### src/rtl/adder_mul_sequencer.sv
// Shift-and-add multiplier controller driving the shared ripple adder.
// Optional early termination when the remaining multiplier bits are zero: ADDER_MUL_EARLY_TERM_EN.
module adder_mul_sequencer #(
    parameter int OP_WIDTH  = 4,
    parameter int ACC_WIDTH = 8
) (
    input  logic                 i_clk,
    input  logic                 i_rst_n,
    input  logic                 i_start,
    input  logic [OP_WIDTH-1:0]  i_a,
    input  logic [OP_WIDTH-1:0]  i_b,
    output logic [ACC_WIDTH-1:0] o_add_a,
    output logic [ACC_WIDTH-1:0] o_add_b,
    input  logic [ACC_WIDTH-1:0] i_add_s,
    output logic                 o_busy,
    output logic                 o_done,
    output logic [ACC_WIDTH-1:0] o_product
);
    localparam int CNT_W = (OP_WIDTH > 1) ? $clog2(OP_WIDTH) : 1;

    typedef enum logic [1:0] {S_IDLE, S_ITER, S_DONE} state_t;

    state_t               r_state, w_next;
    logic [ACC_WIDTH-1:0] r_acc, r_mcand, r_product;
    logic [OP_WIDTH-1:0]  r_mplier;
    logic [CNT_W-1:0]     r_cnt;
    logic                 w_accept, w_iter, w_last;

    assign w_iter   = (r_state == S_ITER);
    assign w_accept = i_start && (r_state == S_IDLE || r_state == S_DONE);

`ifdef ADDER_MUL_EARLY_TERM_EN
    // Stop as soon as no set multiplier bits remain after this step.
    assign w_last = w_iter && ((r_cnt == CNT_W'(OP_WIDTH-1)) || ((r_mplier >> 1) == '0));
`else
    assign w_last = w_iter && (r_cnt == CNT_W'(OP_WIDTH-1));
`endif

    always_comb begin
        w_next = r_state;
        case (r_state)
            S_IDLE:  if (w_accept) w_next = S_ITER;
            S_ITER:  if (w_last)   w_next = S_DONE;
            S_DONE:  w_next = w_accept ? S_ITER : S_IDLE;
            default: w_next = S_IDLE;
        endcase
    end

    always_ff @(posedge i_clk or negedge i_rst_n) begin
        if (!i_rst_n) begin
            r_state   <= S_IDLE;
            r_acc     <= '0;
            r_mcand   <= '0;
            r_mplier  <= '0;
            r_cnt     <= '0;
            r_product <= '0;
        end else begin
            r_state <= w_next;
            if (w_accept) begin
                r_mcand  <= ACC_WIDTH'(i_a);
                r_mplier <= i_b;
                r_acc    <= '0;
                r_cnt    <= '0;
            end else if (w_iter) begin
                r_acc    <= i_add_s;
                r_mcand  <= r_mcand << 1;
                r_mplier <= r_mplier >> 1;
                r_cnt    <= r_cnt + CNT_W'(1);
                // Final sum goes straight to the product so it is valid in the DONE cycle.
                if (w_last) r_product <= i_add_s;
            end
        end
    end

    assign o_add_a   = w_iter ? r_acc : '0;
    assign o_add_b   = (w_iter && r_mplier[0]) ? r_mcand : '0;
    assign o_busy    = w_iter;
    assign o_done    = (r_state == S_DONE);
    assign o_product = r_product;
endmodule

### config.mk
export PLATFORM = asap7
export DESIGN_NAME = adder_mul_sequencer
export DESIGN_NICKNAME = d
export VERILOG_FILES = /design/src/rtl/adder_mul_sequencer.sv
export SDC_FILE = /design/constraint.sdc
export NUM_CORES = 1
export LEC_CHECK = 0
export BUFFER_PORTS_ARGS = -buffer_cell BUFx2_ASAP7_75t_R
export CORE_UTILIZATION = 30
export CORNER = WC
export DETAILED_ROUTE_END_ITERATION = 16
export SYNTH_ARGS = -nofsm -noshare
export SYNTH_HDL_FRONTEND = slang
export SYNTH_SLANG_ARGS = --single-unit
### constraint.sdc
# times in ps, capacitances in fF
create_clock -name i_clk -period 410 [get_ports i_clk]
set_input_delay 41 -clock i_clk [delete_from_list [all_inputs] [get_ports i_clk]]
set_output_delay 41 -clock i_clk [all_outputs]
set_load 1 [all_outputs]
==> qor.csv, run 1 <==
stage,metric,value,unit
cts,CTS root buf,BUFx2,
power_and_ir_drop,leak pwr,0.315,uW
floorplanning,row cnt,34,
cts,TritonCTS Buffers,5,
placement,post-placement worst setup slack,38.8,ps
logic_synthesis,synth top area cells,"DFFASRHQNx1 (45%), NOR2x1 (5.5%), OA211x2 (5.2%), NOR2x2 (4.3%), NAND2x1 (3.2%)",
worst_setup_path,CP max-delay cell,DFFASRHQNx1,
worst_setup_path,critical path's top delay family,buffers and inverters,
logic_synthesis,Yosys top cell by area,DFFASRHQNx1,
floorplanning,Die W,11.5,um
layout,post-route cell area,33.2,um^2
worst_setup_path,CP Capture Type,output pin,
worst_setup_path,CP cell instances,BUFx3 > INVx6 > OR3x1 > BUFx6f > NOR2x2 > BUFx3,
status,failing checks,negative hold slack,
logic_synthesis,Main synth FF type,DFFASRHQNx1,
drt,First DRT Iteration DRCs,45,
worst_setup_path,"most used cell, CP",BUFx3,
timing,Layout Skew,5.94,ps
placement,GPL Wtd Cong,0.521,
worst_setup_path,Worst Path Required,369,ps
cts,clk sink count,32,
cts,TritonCTS clock tree,done,
floorplanning,Initial Util,0.312,
worst_setup_path,startpoint class of the critical path,flop,
grt,first-pass GRT wire length,874,um
timing,Fin Hold WS,-1.88,ps
min_path,Hold Path Class,in -> async,
drt,Avg WL per Cell,1.65,um
worst_setup_path,max incr delay on CP,101,ps
grt,vias in the first global route,1831,
drt,vias,1967,
worst_setup_path,critical path class,reg -> out,
status,status,"complete, but fails checks",
cts,clock latency on the worst-skew pair,72,ps
drt,DR pass1 iterations,3,
worst_setup_path,WP buf/inv,4,
power_and_ir_drop,Final Total Pwr,406,uW
floorplanning,die area,132,um^2
logic_synthesis,Mapped Area,26.9,um^2
timing,RSZ-0062 raised after global routing,true,
worst_setup_path,RR Endpoint,r_acc[6]$_DFFE_PN0P_,
timing,setup TNS,0,ps
grt,gr usage total,0.0511,
layout,"Core Util, Final",0.385,
layout,Ant. Diodes,0,
cts,clock slew at reported path FFs,42,ps
timing,Final Hold Fails,4,
timing,max-slew violations,0,
logic_synthesis,Synth cell types,28,
timing,fmax,2500,MHz
logic_synthesis,"count leader, synth",DFFASRHQNx1,
timing,period utilisation layout,0.977,
layout,"Area growth, synth to finish",23.2,%
logic_synthesis,Commonest cells post-synth,"DFFASRHQNx1 (32), INVx1 (18), NOR2x1 (17)",
logic_synthesis,synthesized area per cell,0.144,um^2
placement,Final HPWL DP,391,um
logic_synthesis,post-synthesis sequential area ratio,0.450,
floorplanning,core area,86.3,um^2
flow_run,Max-cap violations,0,
logic_synthesis,synth warn,1,
layout,Post-layout nets,284,
timing,min Tclk post-route,401,ps
drt,overall routed net length,547,um
cts,H-tree levels,2,
grt,largest net degree at the start of global routing,37,
worst_setup_path,worst path arrival time,360,ps
timing,worst-margin pin slew,218,ps
timing,Final Worst Setup Slack,9.24,ps
placement,Port Buffers,44,
worst_setup_path,Worst R2R Path Depth,6,
cts,Longest Clk Path Bufs,2,
power_and_ir_drop,Worst VDD drop,2.57,mV
drt,DR vias/cell,5.94,
floorplanning,Die Y,11.5,um
logic_synthesis,Gate Count Post-Synth,187,
logic_synthesis,"Async S/R FF share, synth",1.00,
grt,GRT overflow,0,
drt,DR DRC count,0,
logic_synthesis,Yosys reg bits,32,
timing,slew margin rel.,0.318,
drt,DRT antenna net count,0,
placement,placed cell area,31.8,um^2
timing,Setup-failing EPs final,0,
worst_setup_path,CP Max Fanout,8,
worst_setup_path,worst reg2reg startpoint,r_state[0]$_DFFE_PN0P_,
worst_setup_path,reg2reg setup slack,17,ps
layout,share of cells above drive strength 1,0.426,
logic_synthesis,top cell type's share of synthesized area,0.450,
power_and_ir_drop,Pwr Density,12300,mW/mm^2
floorplanning,I/O pins,45,
cell usage in the layout (no fill, tap or decap), types with 10 or more instances in the layout:
| master | count |
|---|---|
| NAND2x1 | 10 |
| OA211x2 | 12 |
| BUFx2 | 50 |
| TIEHIx1 | 32 |
| NOR2x1 | 17 |
| INVx1 | 18 |
| DFFASRHQNx1 | 32 |
| BUFx3 | 11 |
report_power, final:
group	internal, uW	switching (uW)
sequential	122	28.2
combinational	116	110
clock	9.79	21.2
per-stage QoR:
stage / hold slack [ps] / std cells
floorplan: 12.8 / 218
global placement: 89.0 / 316
detailed placement: 87.5 / 316
CTS: 0.892 / 325
global route: 1.85 / 331
finish: -1.88 / 331
metal layers:
| metal | GRT usage | vias to the layer above | wire length, um |
|---|---|---|---|
| M2 | 0.114 | 1081 | 217 |
| M7 | 0 | - | 0 |
| M6 | 0 | 0 | 0 |
| M5 | 0.0152 | 0 | 21 |
| M3 | 0.0964 | 113 | 256 |
| M4 | 0.0255 | 28 | 52 |
| M1 | - | 745 | - |
repair_timing:
| action | in CTS | in global routing |
|---|---|---|
| hold buffers | 1 | 2 |
| cloned | 0 | 1 |
| setup buffers | 4 | 3 |
| pin swaps | 1 | 2 |
| setup endpoints to repair | 17 | 15 |
| resized for setup | 8 | 9 |
| hold endpoints to repair | 1 | 2 |
worst reg2reg max path: cells and delay by family (launching register included):
family | cells | stage delay (ps)
buffers and inverters | 3 | 112
DFF | 1 | 125
AOI/OAI and AO/OA | 2 | 100
and+or+nand+nor | 1 | 30
worst max-delay path by stage:
stage / startpoint / endpoint / slack (ps) / depth (start not counted)
after floorplan: r_state[0]$_DFFE_PN0P_ / r_acc[4]$_DFFE_PN0P_ / 92 / 5
after global placement: r_state[1]$_DFFE_PN0P_ / o_add_a[3] / 43 / 4
after detailed placement: r_state[1]$_DFFE_PN0P_ / o_add_a[3] / 39 / 4
after CTS: r_state[0]$_DFFE_PN0P_ / o_add_a[3] / -5 / 4
after global routing: r_state[1]$_DFFE_PN0P_ / o_add_b[3] / -8 / 6
final: r_state[1]$_DFFE_PN0P_ / o_add_b[1] / 9 / 6
state kept, by name (all words and copies together) (netlist names):
register   cells
r_acc          8
r_mcand        8
r_state        2
r_mplier       4
r_cnt          2
o_product      8
area by class of cell:
| class | instances | area [um^2] |
|---|---|---|
| Tap cell | 68 | 1.98 |
| Fill cell | 481 | 53.1 |
| Timing Repair Buffer | 58 | 4.53 |
| Inverter | 21 | 1.05 |
| Sequential cell | 32 | 12.1 |
| Clock buffer | 5 | 0.365 |
| Timing Repair inverter | 1 | 0.0583 |
| Multi-Input combinational cell | 114 | 11.6 |
| Tie cell | 32 | 1.40 |
cell families after synthesis:
kind of cell / after synthesis / synth area share
compound gates: 48 / 0.194
buf+inv: 40 / 0.115
flops: 32 / 0.450
other cells: 1 / 0.00162
simple gates: 66 / 0.239
No activity file was read; power rests on OpenSTA's default activity.
==> run 2, diff against run 1 <==
Clock period 410 ps to 370 ps, I/O delays scaled along.
==> run 2 against run 1 <==
Net effect:
- power grew 20%
- first-iteration DRC count grew 24%
- routed wire length grew 1.6%
- sequential power grew 11%
- the run ends with negative setup slack unresolved
- largest cell class unchanged
- via count grew 1.2%
==> qor.csv, run 2 (synthesis gave the netlist of run 1 again) <==
stage,metric,value,unit,change
status,status,"complete, but fails checks",,unchanged
status,failing checks,negative setup slack,,was negative hold slack
drt,DR vias/cell,5.82,,was 5.94
layout,"Core Util, Final",0.404,,was 0.385
layout,post-route cell area,34.8,um^2,was 33.2 um^2
drt,Avg WL per Cell,1.63,um,was 1.65 um
drt,DR DRC count,0,,unchanged
timing,period utilisation layout,1.07,,
layout,"commonest cells after routing, fill and taps aside","BUFx2 (45), DFFASRHQNx1 (32), TIEHIx1 (32), BUFx3 (22), INVx1 (18)",,"was BUFx2 (50), DFFASRHQNx1 (32), TIEHIx1 (32), INVx1 (18), NOR2x1 (17)"
cts,H-tree levels,2,,unchanged
cts,clock slew at reported path FFs,44,ps,was 42 ps
floorplanning,die area,132,um^2,unchanged
cts,clock latency on the worst-skew pair,74,ps,was 72 ps
grt,largest net degree at the start of global routing,33,,was 37
worst_setup_path,CP cell instances,BUFx3 > OR3x1 > BUFx6f > NOR2x2 > BUFx3,,was BUFx3 > INVx6 > OR3x1 > BUFx6f > NOR2x2 > BUFx3
drt,First DRT Iteration DRCs,56,,was 45
worst_setup_path,CP Capture Type,output pin,,unchanged
timing,Final Worst Setup Slack,-24.6,ps,was 9.24 ps
floorplanning,Die Y,11.5,um,unchanged
layout,area of the multi-input gates,11.7,um^2,was 11.6 um^2
cts,Longest Clk Path Bufs,2,,unchanged
worst_setup_path,CP max-delay cell,DFFASRHQNx1,,unchanged
timing,RSZ-0062 raised after global routing,true,,unchanged
flow_run,Max-cap violations,0,,unchanged
placement,Port Buffers,44,,unchanged
timing,Layout Skew,7.28,ps,was 5.94 ps
layout,share of cells above drive strength 1,0.453,,was 0.426
worst_setup_path,max incr delay on CP,106,ps,was 101 ps
timing,Final Hold Fails,0,,was 4
cts,TritonCTS clock tree,done,,unchanged
worst_setup_path,CP Max Fanout,8,,unchanged
cts,TritonCTS Buffers,5,,unchanged
floorplanning,row cnt,34,,unchanged
placement,post-placement worst setup slack,-3.64,ps,was 38.8 ps
floorplanning,Initial Util,0.312,,unchanged
worst_setup_path,"most used cell, CP",BUFx3,,unchanged
timing,slew margin rel.,0.340,,was 0.318
layout,register area,12.1,um^2,unchanged
worst_setup_path,Worst Path Required,333,ps,was 369 ps
cts,clk sink count,32,,unchanged
timing,worst-margin pin slew,211,ps,was 218 ps
worst_setup_path,startpoint class of the critical path,flop,,unchanged
timing,fmax,2530,MHz,
timing,max-slew violations,0,,unchanged
placement,Final HPWL DP,399,um,was 391 um
grt,vias in the first global route,1955,,was 1831
floorplanning,I/O pins,45,,unchanged
layout,fill count,464,,was 481
cts,CTS root buf,BUFx2,,unchanged
layout,Ant. Diodes,0,,unchanged
power_and_ir_drop,Pwr Density,14000,mW/mm^2,was 12300 mW/mm^2
drt,DRT antenna net count,0,,unchanged
timing,min Tclk post-route,395,ps,
min_path,Hold Path Class,in -> reg,,was in -> async
worst_setup_path,worst path arrival time,358,ps,was 360 ps
drt,DR pass1 iterations,3,,unchanged
placement,placed cell area,32.1,um^2,was 31.8 um^2
drt,vias,1990,,was 1967
drt,overall routed net length,556,um,was 547 um
power_and_ir_drop,leak pwr,0.355,uW,was 0.315 uW
grt,GRT overflow,0,,unchanged
power_and_ir_drop,Worst VDD drop,3.33,mV,was 2.57 mV
floorplanning,Die W,11.5,um,unchanged
worst_setup_path,critical path class,reg -> out,,unchanged
placement,GPL Wtd Cong,0.512,,was 0.521
grt,first-pass GRT wire length,938,um,was 874 um
floorplanning,core area,86.3,um^2,unchanged
grt,gr usage total,0.0550,,was 0.0511
layout,"commonest non-fill, non-tap cell in the layout",BUFx2,,unchanged
layout,Post-layout nets,293,,was 284
layout,"Area growth, synth to finish",29.3,%,was 23.2%
timing,Setup-failing EPs final,14,,was 0
[run 2: changes by cell type in the layout (fill, tap and decap cells not counted)]
cell | previous run | this run
BUFx4f | 0 | 1
NAND2x2 | 1 | 2
BUFx12f | 0 | 2
BUFx8 | 0 | 2
BUFx2 | 50 | 45
BUFx3 | 11 | 22
NAND2x1 | 10 | 9
[run 2: path summary, 6_finish.rpt]
kind,cells past startpoint,slack (ps),startpoint,endpoint
worst max-delay path,5,-25,r_state[0]$_DFFE_PN0P_,o_add_b[6]
worst min-delay path,3,13,i_add_s[0],o_product[0]$_DFFE_PN0P_
worst max register to register,7,14,r_state[0]$_DFFE_PN0P_,r_mplier[2]$_DFFE_PN0P_
worst min register to register,2,99,r_acc[6]$_DFFE_PN0P_,r_acc[6]$_DFFE_PN0P_
max in group asynchronous,2,300,i_rst_n,r_mcand[1]$_DFFE_PN0P_
min in group asynchronous,2,18,i_rst_n,r_acc[6]$_DFFE_PN0P_
[run 2: through the flow]
stage	std cells	TNS (ps)	total power, uW	hold slack [ps]
after CTS	342	-268	486	10.2
final	342	-254	488	12.6
after global routing	342	-501	511	6.55
after global placement	318	0	407	85.0
after detailed placement	318	-3.64	409	84.5
after floorplan	218	0	373	8.75
[run 2: area by class of cell]
| class | count | area share |
|---|---|---|
| clock buffer | 7 | 0.0205 |
| inverter | 21 | 0.0302 |
| multi-input combinational | 114 | 0.336 |
| sequential | 32 | 0.348 |
| tap | 68 | 0.0570 |
| tie | 32 | 0.0402 |
| timing repair buffer | 67 | 0.166 |
| timing repair inverter | 1 | 0.00168 |
[run 2: timing repair]
action | in CTS | in global routing
cloned | 2 | 0
gates resized for setup | 21 | 9
setup buffers | 11 | 0
hold endpoints to repair | 28 | 0
hold buffers | 4 | 0
endpoints found under the setup margin | 18 | 24
pin swaps | 1 | 3
[run 2: power by group]
part / leakage (uW) / internal (uW) / switching, uW
logic: 0.269 / 145 / 127
clock network: 0.0113 / 24.9 / 25.2
registers: 0.0745 / 135 / 30.8
total: 0.355 / 305 / 183
[run 2: per-layer routing]
layer  part of all wire  wire length (um)  vias up  GRT usage
M3                 0.48               265       97      0.106
M7                    0                 0        -          0
M2                 0.40               225     1099      0.126
M4                0.070                39       29     0.0210
M1                    -                 -      765          -
M6                    0                 0        0          0
M5                0.047                26        0     0.0171
[run 2: critical path, delay by kind of cell (launching register included)]
family	cells	cell delay [ps]
buffers and inverters	3	109
DFF	1	106
and+or+nand+nor	2	65
==> run 3, diff against run 2 <==
Settings changed: BUFFER_PORTS_ARGS -buffer_cell BUFx2_ASAP7_75t_R to -buffer_cell BUFx3_ASAP7_75t_R, CORE_MARGIN from default to 1.2.
==> run 3 against run 2 <==
Net effect:
- the run still ends with negative setup slack unresolved
- die area is 7.1% higher
- largest power group unchanged
- clock-buffer cell count did not move
- cell count grew 0.29%
- sequential power about the same
- non-clock buffer count increased by 1
- power rose by 0.18%
- clock skew up 0.54 ps
- design area up 0.34%
- clock power shrank 5.8%
- critical path depth grew 1
==> qor.csv, run 3 (synthesis gave the netlist of run 1 again) <==
stage,metric,value,unit,change
placement,Final HPWL DP,392,um,was 399 um
timing,fmax,2570,MHz,was 2530 MHz
power_and_ir_drop,Pwr Density,14000,mW/mm^2,about the same
drt,First DRT Iteration DRCs,103,,was 56
power_and_ir_drop,clock share of power,0.097,,was 0.103
power_and_ir_drop,Worst VDD drop,3.32,mV,was 3.33 mV
power_and_ir_drop,internal power,304,uW,was 305 uW
cts,clk sink count,32,,unchanged
grt,first-pass GRT wire length,921,um,was 938 um
cts,clock latency on the worst-skew pair,74,ps,about the same
drt,DRT antenna net count,0,,unchanged
power_and_ir_drop,leak pwr,0.357,uW,was 0.355 uW
grt,gr usage total,0.0513,,was 0.0550
timing,RSZ-0062 raised after global routing,true,,unchanged
cts,Longest Clk Path Bufs,2,,unchanged
worst_setup_path,CP Max Fanout,8,,unchanged
drt,overall routed net length,570,um,was 556 um
layout,"Core Util, Final",0.405,,was 0.404
worst_setup_path,CP max-delay cell,DFFASRHQNx1,,unchanged
layout,share of cells above drive strength 1,0.458,,was 0.453
timing,Final Worst Setup Slack,-19.2,ps,was -24.6 ps
power_and_ir_drop,Seq pwr share,0.338,,was 0.339
worst_setup_path,max incr delay on CP,101,ps,was 106 ps
worst_setup_path,CP Capture Type,output pin,,unchanged
min_path,Hold Path Class,in -> reg,,unchanged
timing,setup TNS,-152,ps,was -254 ps
worst_setup_path,critical path class,reg -> out,,unchanged
floorplanning,die area,141,um^2,was 132 um^2
flow_run,Max-cap violations,0,,unchanged
placement,Port Buffers,44,,unchanged
worst_setup_path,worst path arrival time,352,ps,was 358 ps
status,status,"complete, but fails checks",,unchanged
grt,vias in the first global route,1953,,was 1955
cts,CTS root buf,BUFx2,,unchanged
timing,Setup-failing EPs final,8,,was 14
placement,GPL Wtd Cong,0.501,,was 0.512
placement,post-placement worst setup slack,13.1,ps,was -3.64 ps
layout,"commonest non-fill, non-tap cell in the layout",BUFx3,,was BUFx2
cts,H-tree levels,2,,unchanged
status,failing checks,negative setup slack,,unchanged
worst_setup_path,startpoint class of the critical path,flop,,unchanged
grt,largest net degree at the start of global routing,25,,was 33
grt,GRT overflow,0,,unchanged
drt,DR pass1 iterations,4,,was 3
timing,slew margin rel.,0.644,,was 0.340
cts,TritonCTS Buffers,5,,unchanged
worst_setup_path,critical path's top delay family,buffers and inverters,,unchanged
layout,fill count,471,,was 464
worst_setup_path,Worst Path Required,333,ps,about the same
drt,vias,1996,,was 1990
layout,register area,12.1,um^2,unchanged
drt,DR DRC count,0,,unchanged
cts,TritonCTS clock tree,done,,unchanged
timing,min Tclk post-route,389,ps,was 395 ps
layout,Ant. Diodes,0,,unchanged
floorplanning,row cnt,34,,unchanged
floorplanning,Initial Util,0.312,,unchanged
worst_setup_path,CP cell instances,BUFx6f > INVx6 > OR3x1 > BUFx6f > NOR2x2 > BUFx3,,was BUFx3 > OR3x1 > BUFx6f > NOR2x2 > BUFx3
timing,Final Hold Fails,0,,unchanged
timing,Layout Skew,7.82,ps,was 7.28 ps
power_and_ir_drop,share of total power in combinational logic,0.566,,was 0.558
floorplanning,Die W,11.9,um,was 11.5 um
drt,DR vias/cell,5.82,,about the same
layout,Post-layout nets,294,,was 293
layout,"commonest cells after routing, fill and taps aside","BUFx3 (48), DFFASRHQNx1 (32), TIEHIx1 (32), BUFx2 (22), INVx1 (18)",,"was BUFx2 (45), DFFASRHQNx1 (32), TIEHIx1 (32), BUFx3 (22), INVx1 (18)"
floorplanning,Die Y,11.9,um,was 11.5 um
timing,max-slew violations,0,,unchanged
power_and_ir_drop,switching pwr,184,uW,was 183 uW
power_and_ir_drop,Sw Share,0.376,,was 0.375
worst_setup_path,WP buf/inv,4,,was 3
drt,Avg WL per Cell,1.66,um,was 1.63 um
timing,period utilisation layout,1.05,,was 1.07
floorplanning,core area,86.3,um^2,unchanged
worst_setup_path,"most used cell, CP",BUFx6f,,was BUFx3
layout,area of the multi-input gates,11.7,um^2,about the same
floorplanning,I/O pins,45,,unchanged
cts,clock slew at reported path FFs,48,ps,was 44 ps
layout,"Area growth, synth to finish",29.7,%,was 29.3%
timing,worst-margin pin slew,114,ps,was 211 ps
==> run 3: changes by cell type in the layout (fill, tap and decap cells not counted) <==
cell     before  now
BUFx4f        1    0
BUFx8         2    0
BUFx2        45   22
BUFx3        22   48
BUFx6f        2    4
BUFx10        0    1
OR4x2         0    1
OR4x1         1    0
BUFx12f       2    0
==> run 3: metal layers <==
metal | wire (um) | GRT usage
M7 | 0 | 0
M3 | 270 | 0.101
M4 | 63 | 0.0223
M5 | 22 | 0.0132
M6 | 0 | 0
M2 | 213 | 0.114
==> run 3: what timing repair did <==
| item | in CTS | in global routing |
|---|---|---|
| resized for setup | 6 | 4 |
| hold endpoints to repair | 35 | 0 |
| setup buffers | 11 | 3 |
| cloned | 2 | 0 |
| hold buffers | 6 | 0 |
| pin swaps | 2 | 2 |
| setup endpoints to repair | 18 | 36 |
==> run 3: worst register-to-register path, stage by stage, from the launching register on <==
cell and delay [ps]:
DFFASRHQNx1 107, BUFx3 44, BUFx2 37, BUFx6f 30, OR4x2 90, AO21x2 49
==> run 3: area by class of cell <==
| type | count | share of cell area |
|---|---|---|
| flip-flops and latches | 32 | 0.347 |
| multi-input cells | 114 | 0.336 |
| repair buffers | 68 | 0.170 |
| well taps | 68 | 0.0568 |
| tie cells | 32 | 0.0401 |
| inverters | 21 | 0.0301 |
| clock buffers | 7 | 0.0184 |
| repair inverters | 1 | 0.00167 |
==> run 3: path summary, 6_finish.rpt <==
check	cells after the start	startpoint	end	slack (ps)
min reg2reg	2	r_acc[6]$_DFFE_PN0P_	r_acc[6]$_DFFE_PN0P_	98
min	3	i_add_s[0]	o_product[0]$_DFFE_PN0P_	7
max in group asynchronous	4	i_rst_n	r_mcand[6]$_DFFE_PN0P_	254
max reg2reg	5	r_state[0]$_DFFE_PN0P_	o_product[4]$_DFFE_PN0P_	12
max	6	r_state[1]$_DFFE_PN0P_	o_add_b[6]	-19
min in group asynchronous	3	i_rst_n	r_acc[1]$_DFFE_PN0P_	7
==> run 3: power by group through the flow <==
stage	registers, uW	logic, uW	clock network (uW)
floorplan	165	207	0
global placement	170	246	0
detailed placement	170	247	0
CTS	165	272	47.7
global route	168	292	50.5
finish	165	277	47.3
==> run 3: metrics by stage <==
stage,instance area (um^2),hold slack [ps],cells,power [uW]
2_1_floorplan,28.3,8.75,218,373
3_3_place_gp,32.4,68.4,315,416
3_5_place_dp,32.4,68.5,315,418
4_1_cts,34.7,7.13,341,485
5_1_grt,34.9,2.53,343,511
6_report,34.9,6.82,343,489
